--- src/rtl/dsss_pkg.sv ---
// Shared DSSS receive-chain definitions: sequence length, correlator value
// width and mid-point, synchroniser state encoding and the deviation helper.
package dsss_pkg;

  localparam int SEQ_LEN_DEF = 31;
  localparam int CORR_W      = 8;
  localparam int CORR_MID    = SEQ_LEN_DEF;
  localparam int DEV_W       = 6;

  typedef enum logic [1:0] {
    SEARCH = 2'd0,
    VERIFY = 2'd1,
    LOCK   = 2'd2
  } sync_state_e;

  // Distance of a correlation value from the no-correlation mid point.
  function automatic logic [DEV_W-1:0] corr_dev(input logic [CORR_W-1:0] corr,
                                                input logic [CORR_W-1:0] mid);
    logic [CORR_W-1:0] diff;
    if (corr > mid) begin
      diff = corr - mid;
    end else begin
      diff = mid - corr;
    end
    return DEV_W'(diff);
  endfunction

endpackage

--- src/rtl/corr_window_max.sv ---
// Running maximum of |dev| over one tracking window. Keeps the winning
// deviation, its sign and its position, plus the sign of the centre sample.
// The merged outputs already include the sample presented this cycle, so the
// parent can decide on the window-closing sample itself.
module corr_window_max
  import dsss_pkg::*;
#(
  parameter int WIN   = 1,
  parameter int IDX_W = 6
) (
  input  logic             i_clk,
  input  logic             i_rst,
  input  logic             i_smp,
  input  logic             i_first,
  input  logic [DEV_W-1:0] i_dev,
  input  logic             i_sign,
  input  logic [IDX_W-1:0] i_idx,
  output logic [DEV_W-1:0] o_dev,
  output logic             o_sign,
  output logic [IDX_W-1:0] o_idx,
  output logic             o_centre_sign
);

  localparam logic [IDX_W-1:0] CENTRE_IDX = IDX_W'(WIN);

  logic [DEV_W-1:0] r_dev;
  logic             r_sign;
  logic [IDX_W-1:0] r_idx;
  logic             r_centre_sign;
  logic             w_is_centre;
  logic             w_take;

  assign w_is_centre = (i_idx == CENTRE_IDX);

  // Current sample wins if it starts the window, is strictly larger, or ties at the centre.
  always_comb begin
    w_take = 1'b0;
    if (i_first) begin
      w_take = 1'b1;
    end else if (i_dev > r_dev) begin
      w_take = 1'b1;
    end else if ((i_dev == r_dev) && w_is_centre) begin
      w_take = 1'b1;
    end else begin
      w_take = 1'b0;
    end
  end

  // Merge the stored winner with the current sample.
  always_comb begin
    o_dev         = r_dev;
    o_sign        = r_sign;
    o_idx         = r_idx;
    o_centre_sign = r_centre_sign;
    if (w_take) begin
      o_dev  = i_dev;
      o_sign = i_sign;
      o_idx  = i_idx;
    end else begin
      o_dev  = r_dev;
      o_sign = r_sign;
      o_idx  = r_idx;
    end
    if (w_is_centre) begin
      o_centre_sign = i_sign;
    end else begin
      o_centre_sign = r_centre_sign;
    end
  end

  // Register the merged winner on every enabled in-window sample.
  always_ff @(posedge i_clk) begin
    if (i_rst) begin
      r_dev         <= '0;
      r_sign        <= 1'b0;
      r_idx         <= '0;
      r_centre_sign <= 1'b0;
    end else if (i_smp) begin
      r_dev         <= o_dev;
      r_sign        <= o_sign;
      r_idx         <= o_idx;
      r_centre_sign <= o_centre_sign;
    end else begin
      r_dev         <= r_dev;
      r_sign        <= r_sign;
      r_idx         <= r_idx;
      r_centre_sign <= r_centre_sign;
    end
  end

endmodule

--- src/rtl/corr_peak_sync.sv ---
// Symbol timing acquisition and tracking behind the m-sequence correlator.
// Finds correlation peaks, verifies their spacing, then tracks the peak within
// a +/-WIN window and emits one bit per symbol with erasure and slip flags.
module corr_peak_sync
  import dsss_pkg::*;
#(
  parameter int SEQ_LEN  = SEQ_LEN_DEF,
  parameter int THR      = 21,
  parameter int WIN      = 1,
  parameter int LOCK_CNT = 3,
  parameter int MISS_MAX = 2
) (
  input  logic              i_clk,
  input  logic              i_rst,
  input  logic              i_in_en,
  input  logic [CORR_W-1:0] i_corr_in,
  output logic              o_bit_out,
  output logic              o_bit_valid,
  output logic              o_erasure,
  output logic              o_locked,
  output logic              o_slip_early,
  output logic              o_slip_late
);

  localparam int PH_W = $clog2(SEQ_LEN + WIN + 1);
  localparam int HC_W = $clog2(LOCK_CNT + 1);
  localparam int MC_W = $clog2(MISS_MAX + 1);

  localparam logic [CORR_W-1:0] CORR_MAX  = CORR_W'(2 * SEQ_LEN);
  localparam logic [CORR_W-1:0] MID_V     = CORR_W'(SEQ_LEN);
  localparam logic [DEV_W-1:0]  THR_V     = DEV_W'(THR);
  localparam logic [PH_W-1:0]   PH_START  = PH_W'(SEQ_LEN - WIN);
  localparam logic [PH_W-1:0]   PH_CLOSE  = PH_W'(SEQ_LEN + WIN);
  localparam logic [PH_W-1:0]   CENTRE    = PH_W'(WIN);
  localparam logic [PH_W-1:0]   RB_HIT    = PH_W'(2 * WIN + 1);
  localparam logic [PH_W-1:0]   RB_MISS   = PH_W'(WIN + 1);
  localparam logic [HC_W-1:0]   HIT_LOCK  = HC_W'(LOCK_CNT);
  localparam logic [MC_W-1:0]   MISS_DROP = MC_W'(MISS_MAX);

  sync_state_e       r_state, w_state_nxt;
  logic [PH_W-1:0]   r_ph, w_ph_nxt;
  logic [HC_W-1:0]   r_hit_cnt, w_hit_nxt;
  logic [MC_W-1:0]   r_miss_cnt, w_miss_nxt;
  logic              r_bit_out, w_bit_out_nxt;
  logic              r_bit_valid, w_valid_nxt;
  logic              r_erasure, w_eras_nxt;
  logic              r_locked, w_locked_nxt;
  logic              r_slip_early, w_se_nxt;
  logic              r_slip_late, w_sl_nxt;

  logic [CORR_W-1:0] w_corr;
  logic [DEV_W-1:0]  w_dev;
  logic              w_sign;
  logic              w_in_win;
  logic              w_smp;
  logic              w_first;
  logic              w_close;
  logic [PH_W-1:0]   w_idx;
  logic [DEV_W-1:0]  w_win_dev;
  logic              w_win_sign;
  logic [PH_W-1:0]   w_win_idx;
  logic              w_centre_sign;
  logic              w_hit;
  logic [PH_W-1:0]   w_rebase_hit;

  assign w_corr       = (i_corr_in > CORR_MAX) ? CORR_MAX : i_corr_in;
  assign w_dev        = corr_dev(w_corr, MID_V);
  assign w_sign       = (w_corr > MID_V);
  assign w_in_win     = (r_ph >= PH_START) && (r_ph <= PH_CLOSE);
  assign w_smp        = i_in_en && (r_state != SEARCH) && w_in_win;
  assign w_first      = (r_ph == PH_START);
  assign w_close      = w_smp && (r_ph == PH_CLOSE);
  assign w_idx        = r_ph - PH_START;
  assign w_hit        = (w_win_dev >= THR_V);
  // Winner at window index idx sits WIN-idx chips from centre; next sample is one past it.
  assign w_rebase_hit = RB_HIT - w_win_idx;

  corr_window_max #(
    .WIN   (WIN),
    .IDX_W (PH_W)
  ) u_win (
    .i_clk         (i_clk),
    .i_rst         (i_rst),
    .i_smp         (w_smp),
    .i_first       (w_first),
    .i_dev         (w_dev),
    .i_sign        (w_sign),
    .i_idx         (w_idx),
    .o_dev         (w_win_dev),
    .o_sign        (w_win_sign),
    .o_idx         (w_win_idx),
    .o_centre_sign (w_centre_sign)
  );

  // Next-state, phase, counters and output pulses for one enabled sample.
  always_comb begin
    w_state_nxt   = r_state;
    w_ph_nxt      = r_ph;
    w_hit_nxt     = r_hit_cnt;
    w_miss_nxt    = r_miss_cnt;
    w_bit_out_nxt = r_bit_out;
    w_locked_nxt  = r_locked;
    w_valid_nxt   = 1'b0;
    w_eras_nxt    = 1'b0;
    w_se_nxt      = 1'b0;
    w_sl_nxt      = 1'b0;
    if (i_in_en) begin
      case (r_state)
        SEARCH: begin
          if (w_dev >= THR_V) begin
            w_state_nxt = VERIFY;
            w_ph_nxt    = PH_W'(1);
            w_hit_nxt   = HC_W'(1);
          end else begin
            w_ph_nxt  = '0;
            w_hit_nxt = '0;
          end
        end
        VERIFY: begin
          if (w_close) begin
            if (w_hit) begin
              w_ph_nxt  = w_rebase_hit;
              w_hit_nxt = r_hit_cnt + HC_W'(1);
              if ((r_hit_cnt + HC_W'(1)) == HIT_LOCK) begin
                w_state_nxt   = LOCK;
                w_locked_nxt  = 1'b1;
                w_miss_nxt    = '0;
                w_valid_nxt   = 1'b1;
                w_bit_out_nxt = w_win_sign;
              end else begin
                w_state_nxt = VERIFY;
              end
            end else begin
              w_state_nxt = SEARCH;
              w_ph_nxt    = '0;
              w_hit_nxt   = '0;
            end
          end else begin
            w_ph_nxt = r_ph + PH_W'(1);
          end
        end
        LOCK: begin
          if (w_close) begin
            w_valid_nxt = 1'b1;
            if (w_hit) begin
              w_bit_out_nxt = w_win_sign;
              w_miss_nxt    = '0;
              w_ph_nxt      = w_rebase_hit;
              w_se_nxt      = (w_win_idx < CENTRE);
              w_sl_nxt      = (w_win_idx > CENTRE);
            end else begin
              w_bit_out_nxt = w_centre_sign;
              w_eras_nxt    = 1'b1;
              if ((r_miss_cnt + MC_W'(1)) == MISS_DROP) begin
                w_state_nxt  = SEARCH;
                w_locked_nxt = 1'b0;
                w_miss_nxt   = '0;
                w_hit_nxt    = '0;
                w_ph_nxt     = '0;
              end else begin
                w_miss_nxt = r_miss_cnt + MC_W'(1);
                w_ph_nxt   = RB_MISS;
              end
            end
          end else begin
            w_ph_nxt = r_ph + PH_W'(1);
          end
        end
        default: begin
          w_state_nxt  = SEARCH;
          w_ph_nxt     = '0;
          w_hit_nxt    = '0;
          w_miss_nxt   = '0;
          w_locked_nxt = 1'b0;
        end
      endcase
    end else begin
      w_state_nxt = r_state;
    end
  end

  // State, counters and registered outputs; pulses self-clear every edge.
  always_ff @(posedge i_clk) begin
    if (i_rst) begin
      r_state      <= SEARCH;
      r_ph         <= '0;
      r_hit_cnt    <= '0;
      r_miss_cnt   <= '0;
      r_bit_out    <= 1'b0;
      r_bit_valid  <= 1'b0;
      r_erasure    <= 1'b0;
      r_locked     <= 1'b0;
      r_slip_early <= 1'b0;
      r_slip_late  <= 1'b0;
    end else begin
      r_state      <= w_state_nxt;
      r_ph         <= w_ph_nxt;
      r_hit_cnt    <= w_hit_nxt;
      r_miss_cnt   <= w_miss_nxt;
      r_bit_out    <= w_bit_out_nxt;
      r_bit_valid  <= w_valid_nxt;
      r_erasure    <= w_eras_nxt;
      r_locked     <= w_locked_nxt;
      r_slip_early <= w_se_nxt;
      r_slip_late  <= w_sl_nxt;
    end
  end

  assign o_bit_out    = r_bit_out;
  assign o_bit_valid  = r_bit_valid;
  assign o_erasure    = r_erasure;
  assign o_locked     = r_locked;
  assign o_slip_early = r_slip_early;
  assign o_slip_late  = r_slip_late;

endmodule

--- config.mk ---
export PLATFORM = ihp-sg13g2
export DESIGN_NAME = corr_peak_sync
export DESIGN_NICKNAME = d
export VERILOG_FILES = /design/src/rtl/dsss_pkg.sv /design/src/rtl/corr_window_max.sv /design/src/rtl/corr_peak_sync.sv
export SDC_FILE = /design/constraint.sdc
export NUM_CORES = 1
export LEC_CHECK = 0
export BUFFER_PORTS_ARGS = -buffer_cell sg13g2_buf_2
export CAP_MARGIN = 10
export CORE_ASPECT_RATIO = 1.4
export CORE_UTILIZATION = 56
export DETAILED_ROUTE_END_ITERATION = 10
export GPL_ROUTABILITY_DRIVEN = 0
export GPL_TIMING_DRIVEN = 1
export PLACE_DENSITY = 0.78
export SLEW_MARGIN = 0
export SYNTH_ARGS = -nofsm -noshare
export SYNTH_HDL_FRONTEND = slang
export SYNTH_HIERARCHICAL = 1
export SYNTH_SLANG_ARGS = --single-unit
--- constraint.sdc ---
create_clock -name i_clk -period 2.6 [get_ports i_clk]
set_clock_uncertainty 0.05 [all_clocks]
set_input_delay 0.39 -clock i_clk [delete_from_list [all_inputs] [get_ports i_clk]]
set_output_delay 0.39 -clock i_clk [all_outputs]
set_load 0.05 [all_outputs]
; ---- Word-level counts from Yosys, hierarchy flattened
; Cells that the tools add are included.
[totals]
reg_bits = 32
inputBits = 11
out_inout_bits = 6
wordCells = 120
[classes]
n_addsub = 7
order_cmp = 9
eq_ne = 15
mux = 54
bitwise_logic = 5
n_reduce_logical = 16
[ops]
columns = cell, count
row1 = 2-to-1 mux 6 bit, 7
row2 = 2-to-1 mux 2 bit, 16
row3 = 2-to-1 mux 1 bit, 23
row4 = >= comparator 6 x 5 -> 1 bit (second input constant), 3
row5 = case mux 2 bit (3 select lines), 3
row6 = case mux 6 bit (3 select lines), 1
row7 = AND reduction 6 bit, 3
row8 = inequality test 2 bit (second input constant), 7
row9 = subtractor 6 x 5 -> 6 bit (second input constant), 2
row10 = greater-than comparator 8 x 5 -> 1 bit (second input constant), 1
row11 = greater-than comparator 8 x 6 -> 1 bit (second input constant), 1
row12 = 2-to-1 mux 8 bit, 1
row13 = AND reduction 8 bit, 1
row14 = adder 6 x 1 -> 6 bit (second input constant), 1
row15 = == test 2 bit (second input constant), 3
row16 = == test 6 x 1 -> 1 bit (second input constant), 1
row17 = == test 6 x 5 -> 1 bit (second input constant), 1
row18 = == test 6 bit, 1
row19 = == test 6 bit (second input constant), 1
row20 = greater-than comparator 6 x 1 -> 1 bit (second input constant), 1
row21 = greater-than comparator 6 bit, 1
row22 = <= comparator 6 bit (second input constant), 1
row23 = less-than comparator 6 x 1 -> 1 bit (second input constant), 1
row24 = subtractor 2 x 6 -> 6 bit (first input constant), 1
row25 = other kinds (13), 24

; ---- Logic depth before layout (Yosys ltp)
; Gate-level depths: netlist of the first run.
[logic_depth]
depth_word = 14
mapped_depth = 18
depth_no_buf = 16

; ---- By module
; Netlist of the first run, hierarchy kept.
[by_module_without_submodules]
columns = mod, instances, cells_each, area_each_um2, seq_area_each_um2
row1 = corr_peak_sync, 1, 188, 2589.1, 881.8
row2 = corr_window_max, 1, 155, 2246.0, 685.8

; ---- Least setup slack after synthesis of the first run
; OpenSTA, ideal clock, no wires.
[synth_path]
path_kind = input -> register
startpoint = in i_corr_in[3]
endpoint = reg r_hit_cnt[1]
arrival_time_ns = 2.461
required_ns = 2.423
path_slack_ns = -0.038
stages = 18
cell_sequence = and4_1 > a21oi_1 > nand3_1 > nand2_1 > a21oi_1 > nand2b_1 > nand3_1 > nor3_2 > a21oi_2 > or3_1 > buf_8 > mux2_1 > and2_2 > a21oi_1 > buf_1 > nor4_1 > nand4_1 > o21ai_1
[synth_via]
elab_chain_len = 14
elab_cells_between_ends = 19
cone_classes = add/sub: 2 / order compare: 4 / eq/ne: 2 / mux: 9 / reduce/logical: 2
[synth_rtl]
columns = element, line_no
row1 = start: declaration, corr_peak_sync.sv:16  ; input logic [CORR_W-1:0] i_corr_in,
row2 = greater-than comparator 8 x 6 -> 1 bit, corr_peak_sync.sv:66  ; assign w_corr = (i_corr_in > CORR_MAX) ? CORR_MAX : i_corr_in;
row3 = 2-to-1 mux 8 bit *, corr_peak_sync.sv:66
row4 = greater-than comparator 8 x 5 -> 1 bit (tied with other cells), dsss_pkg.sv:20  ; if (corr > mid) begin
row5 = 2-to-1 mux 6 bit *, dsss_pkg.sv:20
row6 = named net w_dev[2], corr_peak_sync.sv:52  ; logic [DEV_W-1:0] w_dev;
row7 = "parallel branches: the longest is 3 deep, another holds greater-than comparator 6 bit", -
row8 = 2-to-1 mux 1 bit *, corr_window_max.sv:40  ; end else if (i_dev > r_dev) begin
row9 = 2-to-1 mux 1 bit *, corr_window_max.sv:38  ; if (i_first) begin
row10 = 2-to-1 mux 6 bit *, corr_window_max.sv:55  ; if (w_take) begin
row11 = named net w_win_dev[4], corr_peak_sync.sv:59  ; logic [DEV_W-1:0] w_win_dev;
row12 = >= comparator 6 x 5 -> 1 bit *, corr_peak_sync.sv:74  ; assign w_hit = (w_win_dev >= THR_V);
row13 = 2-to-1 mux 2 bit, corr_peak_sync.sv:121  ; if (w_hit) begin
row14 = 2-to-1 mux 2 bit, corr_peak_sync.sv:120  ; if (w_close) begin
row15 = case mux 2 bit (3 select lines), corr_peak_sync.sv:108  ; case (r_state)
row16 = end signal: assignment, corr_peak_sync.sv:198  ; r_hit_cnt <= w_hit_nxt;
row17 = end: declaration, corr_peak_sync.sv:42  ; logic [HC_W-1:0] r_hit_cnt, w_hit_nxt;
; Mark *: on every way through the listed nets, which the timed path passes. The select of a mux whose other input is x is not followed.
; A chain may end at the register's enable or synchronous reset.

; ---- Final worst setup path of the first run
[layout_path]
startpoint = in i_corr_in[2]
endpoint = reg r_hit_cnt[1]
; The elaborated chain is that of the path after synthesis.

==> results of run 1 <==
## repair_timing
| item | in CTS | in global routing |
|---|---|---|
| setup buffers | 0 | 3 |
| endpoints found under the setup margin | 0 | 16 |
| gates resized for setup | 0 | 9 |
| endpoints found under the hold margin | 0 | 0 |
## worst paths after layout
check	start	endpoint	slack [ps]
worst max-delay path	i_corr_in[2]	r_hit_cnt[1]$_SDFFE_PP0P_	80
worst max register to register	r_ph[3]$_SDFFE_PP0P_	r_hit_cnt[1]$_SDFFE_PP0P_	200
worst min register to register	r_miss_cnt[1]$_SDFFE_PP0P_	r_miss_cnt[1]$_SDFFE_PP0P_	220
worst min-delay path	r_miss_cnt[1]$_SDFFE_PP0P_	r_miss_cnt[1]$_SDFFE_PP0P_	220
## worst max-delay path, stage by stage
cell and delay, ps:
buf_2 60, nand3_1 100, o21ai_1 110, a22oi_1 100, nand2b_1 140, nor2b_1 100, or4_1 240, nor3_2 130
a21oi_2 50, or3_2 230, buf_1 100, mux2_1 120, and2_2 90, a21oi_2 100, buf_4 140, a21o_1 150
nand4_1 140, o21ai_1 60
## area by class of cell
type,instances,share of cell area [%]
Timing Repair Buffer,78,10.8
Inverter,15,1.49
Clock buffer,9,2.33
Sequential cell,32,27.9
Tie cell,38,4.91
Multi-Input combinational cell,278,52.5
## per-stage QoR
stage	setup WS (ps)	std cells	instance area (µm²)
after global placement	-95.2	438	5410
after floorplan	14.7	378	5100
after detailed placement	-197	438	5410
after CTS	34.7	447	5540
final	83.3	450	5610
after global routing	-36.6	450	5610
## cell families (layout without fill, tap and decap cells)
family | Yosys count | count (layout) | synth area share, %
compound gates | 66 | 66 | 13.8
xor+xnor | 9 | 9 | 2.70
other cells | 3 | 38 | 0.450
mux | 20 | 20 | 7.51
flops | 32 | 32 | 32.4
buf+inv | 30 | 102 | 7.05
simple gates | 183 | 183 | 36.1
## metal layers
layer / global-route usage [%] / share of wire [%] / up-vias
Metal4: 0 / 6.9 / 0
Metal5: 0 / 0 / -
Metal3: 10.6 / 38 / 104
Metal1: - / - / 1413
Metal2: 21.4 / 55 / 1192
## state kept, by name, indices dropped and copies added (netlist names), 2 cells and up
register / flops
r_ph: 6
u_win/r_dev: 6
u_win/r_idx: 6
r_hit_cnt: 2
r_miss_cnt: 2
r_state: 2
## synthesized netlist by cell type (all sizes together)
cell type and n:
inv 15, a21o 6, nand2 22, nand3 24, and2 8, nor2 32, dlygate4sd2 1, or2 7
xor2 5, or4 3, nor2b 20, nand3b 14, a22oi 7, buf 14, tiehi 2, nor4 7
nor3 15, and3 1, mux2 20, a21oi 24, o21ai 26, or3 3, nand2b 12, xnor2 4
nand4 13, a221oi 3, tielo 1, and4 2, dfrbpq 32
## power by group through the flow
stage | sequential [mW] | combinational (mW) | clock [mW]
final | 0.696 | 0.189 | 0.235
after global routing | 0.697 | 0.210 | 0.265
after CTS | 0.695 | 0.182 | 0.244
after detailed placement | 0.703 | 0.181 | 0
after global placement | 0.702 | 0.177 | 0
after floorplan | 0.701 | 0.146 | 0
## cell usage in the layout (no fill, tap or decap), types with 3 or more instances in the layout
cell	instances
inv_1	14
nand2b_1	12
xor2_1	5
mux2_1	20
nand3b_1	14
nor4_2	4
nor2b_1	20
a22oi_1	7
nand4_1	13
and2_1	6
nor2_1	31
or4_1	3
buf_2	19
a21oi_1	18
o21ai_1	26
xnor2_1	4
nor4_1	3
nand2_2	3
dfrbpq_1	32
nand2_1	19
tiehi	32
tielo	6
buf_4	10
nor3_1	13
buf_1	58
a21o_1	5
a221oi_1	3
nand3_1	24
a21oi_2	6
or2_1	6
==> impl_metrics.json, run 1 <==
{
  "status": "finished clean",
  "n_antenna_cell": 0,
  "yosys.area.top_type": "dfrbpq_1",
  "io-pin-count": 17,
  "fmax_mhz": 397,
  "start_util_pct": 58.4,
  "crit_path_max_fanout": 7,
  "hold_viol_final": 0,
  "fillers": 449,
  "multi_input_area_um2": 2950,
  "num_vias": 2709,
  "synth_top_cells_by_area": "dfrbpq_1 (32%), mux2_1 (7.5%), o21ai_1 (4.9%)",
  "powerDensity_nw_per_um2": 199,
  "cap_violations": 0,
  "final_util_pct": 67.8,
  "portBuffers": 16,
  "grt_pass1_vias": 2556,
  "worstMarginPinSlew_ps": 326,
  "synth-warning-count": 4,
  "clk_latency_ps": 220,
  "coreArea_um2": 8280,
  "arrival_ps": 2560,
  "grt-ovfl-total": 0,
  "finalSetupViolCount": 0,
  "synthCells": 343,
  "sw_frac_of_total_pct": 20.5,
  "crit_path_end_kind": "flop",
  "max-vdd-ir-drop_uv": 3890,
  "slew-limit-headroom_pct": 87.0,
  "seqCellArea_um2": 1570,
  "worst_setup_path_start_kind": "input port",
  "rows": 28,
  "route.metal4.wl_um": 611,
  "wl_per_cell_um": 19.8,
  "grt_pass1_wl_mm": 14.6,
  "cts_buffers": 9,
  "die_h_um": 145,
  "min_path_type": "reg -> reg",
  "ys_seq_elements": 32,
  "p_int_mw": 0.890,
  "via_per_inst": 6.02,
  "fanout_violations": 0,
  "switchingPower_mw": 0.230,
  "layout.nets": 463,
  "synth_cell_types": 41,
  "drv_slew": 0,
  "total_power_mw": 1.12,
  "initialDrtViolationCount": 258,
  "grt_max_degree": 9,
  "grt_use_total_pct": 7.73,
  "hold-path-cell-count": 2,
  "antenna_found_initial": 0,
  "path_clk_slew_ps": 40,
  "ctsHoldBuffers": 0,
  "metal2_length_mm": 4.91,
  "ys_seq_area_share_pct": 32.4,
  "period_needed_ps": 2520,
  "wl_metal3_mm": 3.39,
  "taps": 0,
  "required_ps": 2640,
  "dieArea_um2": 16500,
  "cts-root-buf": "buf_4",
  "netlist.area_leader.share_pct": 32.4,
  "leakage_nw": 187,
  "synth.cell_area_um2": 4840,
  "cts_buffer_depth": 2,
  "clkSinkCount": 32,
  "combPwrFrac_pct": 16.9,
  "drive_above_1_share_pct": 11.3,
  "setup_tns_ps": 0,
  "cts_tree": "built",
  "holdWs_ps": 222,
  "cts_max_level": 3,
  "clockPowerShare_pct": 20.9,
  "fin_crit_sh_pct": 96.8,
  "fp.dieW_um": 114,
  "drt-total-wl_mm": 8.91,
  "firstDrtPassIters": 4,
  "dp_hpwl_mm": 7.03,
  "syn_to_final_growth_pct": 16.1,
  "r2r_cells": 14,
  "route.detailed.drc": 0,
  "seqPwrFrac_pct": 62.1,
  "crit_type": "in -> reg",
  "ant_nets": 0,
  "avgSynthCellArea_um2": 14.1
}
Note: power is estimated with default switching activity, not from simulation.
==> run 2: changes to the inputs <==
- ABC_AREA: not set -> 1
- CORE_UTILIZATION: 56 -> 55
- SYNTH_HIERARCHICAL: 1 -> not set
==> run 2 against run 1 <==
Against the previous run:
- sequential power shrank 2%
- via count decreased by 22%
- sequential share of layout area is 6.9 points higher
- critical path type unchanged
- critical endpoint is now o_bit_out$_SDFFE_PP0P_
- largest cell class unchanged
- largest power group unchanged
- highest routed layer unchanged
==> impl_metrics.json, run 2 <==
{
  "crit_type": "in -> reg",
  "crit_path_max_fanout": 7,
  "wl_metal3_mm": 2.47,
  "layout.nets": 391,
  "hold_viol_final": 0,
  "metal2_length_mm": 4.02,
  "ys_top_cells_by_count": "nand2_1 (47), inv_1 (39), a21oi_1 (35)",
  "p_int_mw": 0.832,
  "synth-warning-count": 1,
  "num_vias": 2101,
  "rows": 26,
  "dieArea_um2": 14400,
  "firstDrtPassIters": 4,
  "total_power_mw": 1.01,
  "setup_slack_ps": 273,
  "fin_crit_sh_pct": 89.5,
  "rsz0062_at_grt": "no",
  "synth_cell_types": 27,
  "path_buf_inv": 3,
  "seqPwrFrac_pct": 67.8,
  "synthCells": 309,
  "place_ws_ps": 33.9,
  "netlist.area_leader.share_pct": 39.9,
  "slew-limit-headroom_pct": 88.6,
  "taps": 0,
  "worst_setup_path_start_kind": "input port",
  "switchingPower_mw": 0.173,
  "clk_latency_ps": 220,
  "portBuffers": 16,
  "avgSynthCellArea_um2": 12.7,
  "top_regs": "r_ph (6), u_win.r_dev (6), u_win.r_idx (6)",
  "synthFlopType": "dfrbpq_1",
  "mostFrequentLayoutCells": "nand2_1 (47), inv_1 (39), a21oi_1 (35)",
  "n_antenna_cell": 0,
  "required_ps": 2660,
  "via_per_inst": 5.56,
  "fp.dieW_um": 106,
  "path_clk_slew_ps": 30,
  "powerDensity_nw_per_um2": 223,
  "cts_buffers": 9,
  "ys_seq_area_share_pct": 39.9,
  "wl_per_cell_um": 17.8,
  "grt_max_degree": 9,
  "fanout_violations": 0,
  "cp_common_cell": "nand2_2",
  "ys_seq_elements": 32,
  "grt-ovfl-total": 0,
  "period_needed_ps": 2330,
  "fmax_mhz": 430,
  "ant_nets": 0,
  "max-vdd-ir-drop_uv": 3580,
  "drv_slew": 0,
  "route.metal4.wl_um": 223,
  "arrival_ps": 2390,
  "critPathTopFamily": "simple AND/OR/NAND/NOR gates",
  "ctsHoldBuffers": 0,
  "worstMarginPinSlew_ps": 285,
  "yosys.area.top_type": "dfrbpq_1",
  "cts_tree": "built",
  "grt_use_total_pct": 7.12,
  "synth_top_cells_by_area": "dfrbpq_1 (40%), nand2_1 (8.7%), a21oi_1 (8.1%)",
  "drive_above_1_share_pct": 15.1,
  "antenna_found_initial": 0,
  "cts_buffer_depth": 2,
  "combPwrFrac_pct": 8.7,
  "finalSetupViolCount": 0,
  "max_stage_delay_ps": 160,
  "clkSinkCount": 32,
  "slowest_stage": "nand3_1",
  "dp_hpwl_mm": 5.43,
  "syn_to_final_growth_pct": 14.9,
  "sw_frac_of_total_pct": 17.2,
  "synth.cell_area_um2": 3920,
  "layout_commonest_cell": "nand2_1",
  "cap_violations": 0,
  "setup_tns_ps": 0,
  "status": "finished clean",
  "clockPowerShare_pct": 23.5,
  "cts_max_level": 3,
  "synth.most_common_cell": "nand2_1",
  "drt-total-wl_mm": 6.72,
  "grt_pass1_wl_mm": 11.2,
  "io-pin-count": 17,
  "die_h_um": 135,
  "grt_pass1_vias": 1973,
  "cts-root-buf": "buf_4",
  "route.detailed.drc": 0,
  "leakage_nw": 172,
  "min_path_type": "reg -> reg",
  "coreArea_um2": 6980,
  "crit_path_end_kind": "flop",
  "start_util_pct": 56.2,
  "initialDrtViolationCount": 117
}
==> run 2: path summary, 6_finish.rpt <==
| path | start | cells past startpoint | slack, ps | endpoint |
|---|---|---|---|---|
| max | i_corr_in[1] | 27 | 270 | o_bit_out$_SDFFE_PP0P_ |
| min | r_miss_cnt[1]$_SDFFE_PP0P_ | 1 | 230 | r_miss_cnt[1]$_SDFFE_PP0P_ |
| max reg2reg | r_ph[3]$_SDFFE_PP0P_ | 27 | 310 | o_bit_out$_SDFFE_PP0P_ |
| min reg2reg | r_miss_cnt[1]$_SDFFE_PP0P_ | 1 | 230 | r_miss_cnt[1]$_SDFFE_PP0P_ |
==> run 2: worst reg2reg max path, delay by kind of cell, from the launching register on <==
family	cells	stage delay, ps
flip-flops	1	220
AND/OR/NAND/NOR	22	1510
AO/OA/AOI/OAI	3	190
buffers and inverters	2	210
==> run 2: power groups by stage <==
stage | Clock (mW) | Combinational (mW) | Sequential (mW)
global placement | 0 | 0.0830 | 0.689
finish | 0.236 | 0.0876 | 0.682
CTS | 0.243 | 0.0851 | 0.682
global route | 0.266 | 0.0995 | 0.682
floorplan | 0 | 0.0619 | 0.688
detailed placement | 0 | 0.0842 | 0.689
==> run 2: metal layers <==
metal	track usage, %	up-vias	part of all wire [%]
Metal3	9.43	46	37
Metal2	20.2	918	60
Metal5	0	-	0
Metal1	-	1137	-
Metal4	0.168	0	3.3
==> run 2: repair_timing <==
action / in CTS / in global routing
gates resized for setup: 0 / 2
setup endpoints to repair: 0 / 7
setup buffers: 0 / 7
==> run 2: cell families (layout without fill, tap and decap cells) <==
logic type	after synthesis	count (layout)	share of synthesized area (%)
and+or+nand+nor	151	151	33.4
DFF	32	32	39.9
AOI/OAI and AO/OA	73	73	17.2
other	1	32	0.185
buffers and inverters	46	84	7.07
xor gates and xnor gates	6	6	2.22
==> run 2: cell type report <==
cell class,count,area (µm²)
inverters,39,212
fillers,384,2470
clock buffers,9,131
tie cells,32,232
repair buffers,36,292
flip-flops and latches,32,1570
multi-input cells,230,2070
==> run 2: through the flow <==
| step | cell area (µm²) | util (%) | std cells | hold WS [ps] |
|---|---|---|---|---|
| finish | 4510 | 64.6 | 378 | 233 |
| global route | 4510 | 64.6 | 378 | 234 |
| CTS | 4450 | 63.8 | 371 | 238 |
| detailed placement | 4320 | 61.9 | 362 | 226 |
| global placement | 4320 | 61.9 | 362 | 219 |
| floorplan | 4150 | - | 340 | 208 |
==> run 3: changes to the inputs <==
- GPL_TIMING_DRIVEN: 1 -> 0
- PLACE_DENSITY: 0.78 -> 0.77
- SYNTH_HIERARCHICAL: not set -> 1
==> run 3 against run 2 <==
Against the previous run:
- the flow now finishes with violations (setup timing)
- cell area rose by 23%
- first-iteration DRC count rose by 74%
- largest power group unchanged
- combinational power rose by 61%
- fmax fell by 11%
- hold slack improved by 9.8 ps
- register-to-register slack got worse by 220 ps
==> impl_metrics.json, run 3 <==
{
  "top_regs": "r_ph (6), u_win/r_dev (6), u_win/r_idx (6)",
  "yosys.area.top_type": "dfrbpq_1",
  "status": "finished with violations",
  "dp_hpwl_mm": 6.34,
  "synth_cell_types": 30,
  "fmax_mhz": 383,
  "min_from": "r_miss_cnt[1]$_SDFFE_PP0P_",
  "fp.dieW_um": 111,
  "total_power_mw": 1.06,
  "firstDrtPassIters": 4,
  "fin_crit_sh_pct": 101,
  "grt_pass1_wl_mm": 14.1,
  "required_ps": 2660,
  "setup_tns_ps": -42.0,
  "grt_max_degree": 9,
  "rows": 27,
  "synth-warning-count": 4,
  "via_per_inst": 5.36,
  "slew-limit-headroom_pct": 90.1,
  "cap_violations": 0,
  "wl_per_cell_um": 18.4,
  "antenna_found_initial": 0,
  "grt-ovfl-total": 0,
  "synthCells": 368,
  "clkSinkCount": 32,
  "timing.rr.start": "r_ph[1]$_SDFFE_PP0P_",
  "grt_pass1_vias": 2435,
  "violations": "setup timing",
  "layout.nets": 487,
  "start_util_pct": 57.5,
  "synth.most_common_cell": "inv_1",
  "finalSetupViolCount": 4,
  "hold-path-cell-count": 2,
  "path_depth": 31,
  "crit_path_end_kind": "flop",
  "worst_setup_path_start_kind": "input port",
  "cts-root-buf": "buf_4",
  "initialDrtViolationCount": 203,
  "rsz0062_at_grt": "yes",
  "crit_type": "in -> reg",
  "ys_seq_elements": 32,
  "avgSynthCellArea_um2": 12.0,
  "setup_slack_ps": -13.2,
  "cts_buffer_depth": 2,
  "fanout_violations": 0,
  "min_path_type": "reg -> reg",
  "mostFrequentLayoutCells": "inv_1 (65), buf_1 (49), nand2_2 (48)",
  "drt-total-wl_mm": 8.74,
  "cp_common_cell": "nand2_2",
  "layout_commonest_cell": "inv_1",
  "postLayoutCellArea_um2": 5560,
  "ant_nets": 0,
  "synthFlopType": "dfrbpq_1",
  "io-pin-count": 17,
  "ys_top_cells_by_count": "inv_1 (69), nand2_1 (51), nand2_2 (33)",
  "syn_to_final_growth_pct": 25.7,
  "period_needed_ps": 2610,
  "cts_buffers": 9,
  "synth_top_cells_by_area": "dfrbpq_1 (35%), inv_1 (8.5%), nand2_1 (8.4%)",
  "crit_start": "i_corr_in[1]",
  "hold_viol_final": 0,
  "critPathTopFamily": "simple AND/OR/NAND/NOR gates",
  "taps": 0,
  "cts_tree": "built",
  "powerDensity_nw_per_um2": 191,
  "grt_use_total_pct": 8.12,
  "crit_path_max_fanout": 5,
  "synth.cell_area_um2": 4430,
  "netlist.area_leader.share_pct": 35.4,
  "coreArea_um2": 7690,
  "cts_max_level": 3,
  "num_vias": 2541,
  "route.detailed.drc": 0,
  "portBuffers": 16,
  "drv_slew": 0,
  "max_stage_delay_ps": 160,
  "ctsHoldBuffers": 0,
  "r2r_cells": 24,
  "drive_above_1_share_pct": 27.2,
  "die_h_um": 141,
  "fillers": 394,
  "clk_latency_ps": 220,
  "path_clk_slew_ps": 40,
  "path_buf_inv": 7,
  "worstMarginPinSlew_ps": 249,
  "dieArea_um2": 15600,
  "max-vdd-ir-drop_uv": 1790,
  "leakage_nw": 161,
  "n_antenna_cell": 0,
  "place_ws_ps": -667,
  "placed_cell_area_um2": 4860,
  "arrival_ps": 2670,
  "ys_seq_area_share_pct": 35.4,
  "slowest_stage": "nor2b_2"
}
==> run 3: layer usage <==
layer / routed length, µm / global-route usage [%]
Metal2: 5160 / 24.8
Metal4: 773 / 0.372
Metal3: 2810 / 9.49
Metal5: 0 / 0
==> run 3: through the flow <==
stage / hold slack, ps / cells / utilization (%)
finish: 243 / 474 / 72.3
global placement: 217 / 415 / 62.3
CTS: 243 / 468 / 69.3
floorplan: 203 / 399 / -
detailed placement: 233 / 424 / 63.2
global route: 264 / 474 / 72.3
==> run 3: final timing paths <==
check,end,slack (ps)
worst max-delay path,r_state[1]$_SDFFE_PP0P_,-10
worst min-delay path,r_miss_cnt[1]$_SDFFE_PP0P_,240
worst max register to register,r_state[1]$_SDFFE_PP0P_,90
worst min register to register,r_miss_cnt[1]$_SDFFE_PP0P_,240
==> run 3: logic make-up after synthesis <==
family	share of synthesized area, %
flip-flops	35.4
AND/OR/NAND/NOR	35.3
other	0.492
buffers and inverters	11.6
AO/OA/AOI/OAI	14.6
XOR/XNOR	2.62
==> run 3: worst reg2reg max path, stage delays in order, from the launching register on <==
cell and delay, ps:
dfrbpq_1 250, nand2_2 100, nor3_2 160, xnor2_1 110
nor2_1 70, nand4_1 240, nor3_2 140, nor2b_2 80
nand2_2 70, buf_8 90, nand2_2 40, nand2_2 40
inv_2 30, nor2_2 70, nor2b_2 40, o21ai_1 110
nand2_2 110, inv_4 60, nor2_2 50, nor2_2 60
nor2b_2 160, buf_1 100, buf_1 60, nand2b_1 70
a21oi_2 60
==> run 3: report_power, final <==
| group | internal [mW] | switching (mW) |
|---|---|---|
| combinational | 0.0571 | 0.0843 |
| clock | 0.126 | 0.116 |
| sequential | 0.673 | 0.00392 |
| total | 0.856 | 0.204 |
==> run 3: repair_timing <==
item | in CTS | in global routing
setup buffers | 35 | 14
gates resized for setup | 18 | 30
setup endpoints to repair | 17 | 17
pin swaps | 7 | 19
==> run 3: layout make-up <==
cell class	count	area, µm²	share of cell area [%]
tie	34	247	4.44
timing repair buffer	66	631	11.4
sequential	32	1570	28.2
multi-input combinational	248	2440	43.9
buffer	8	92.5	1.66
clock buffer	9	131	2.35
inverter	77	448	8.06
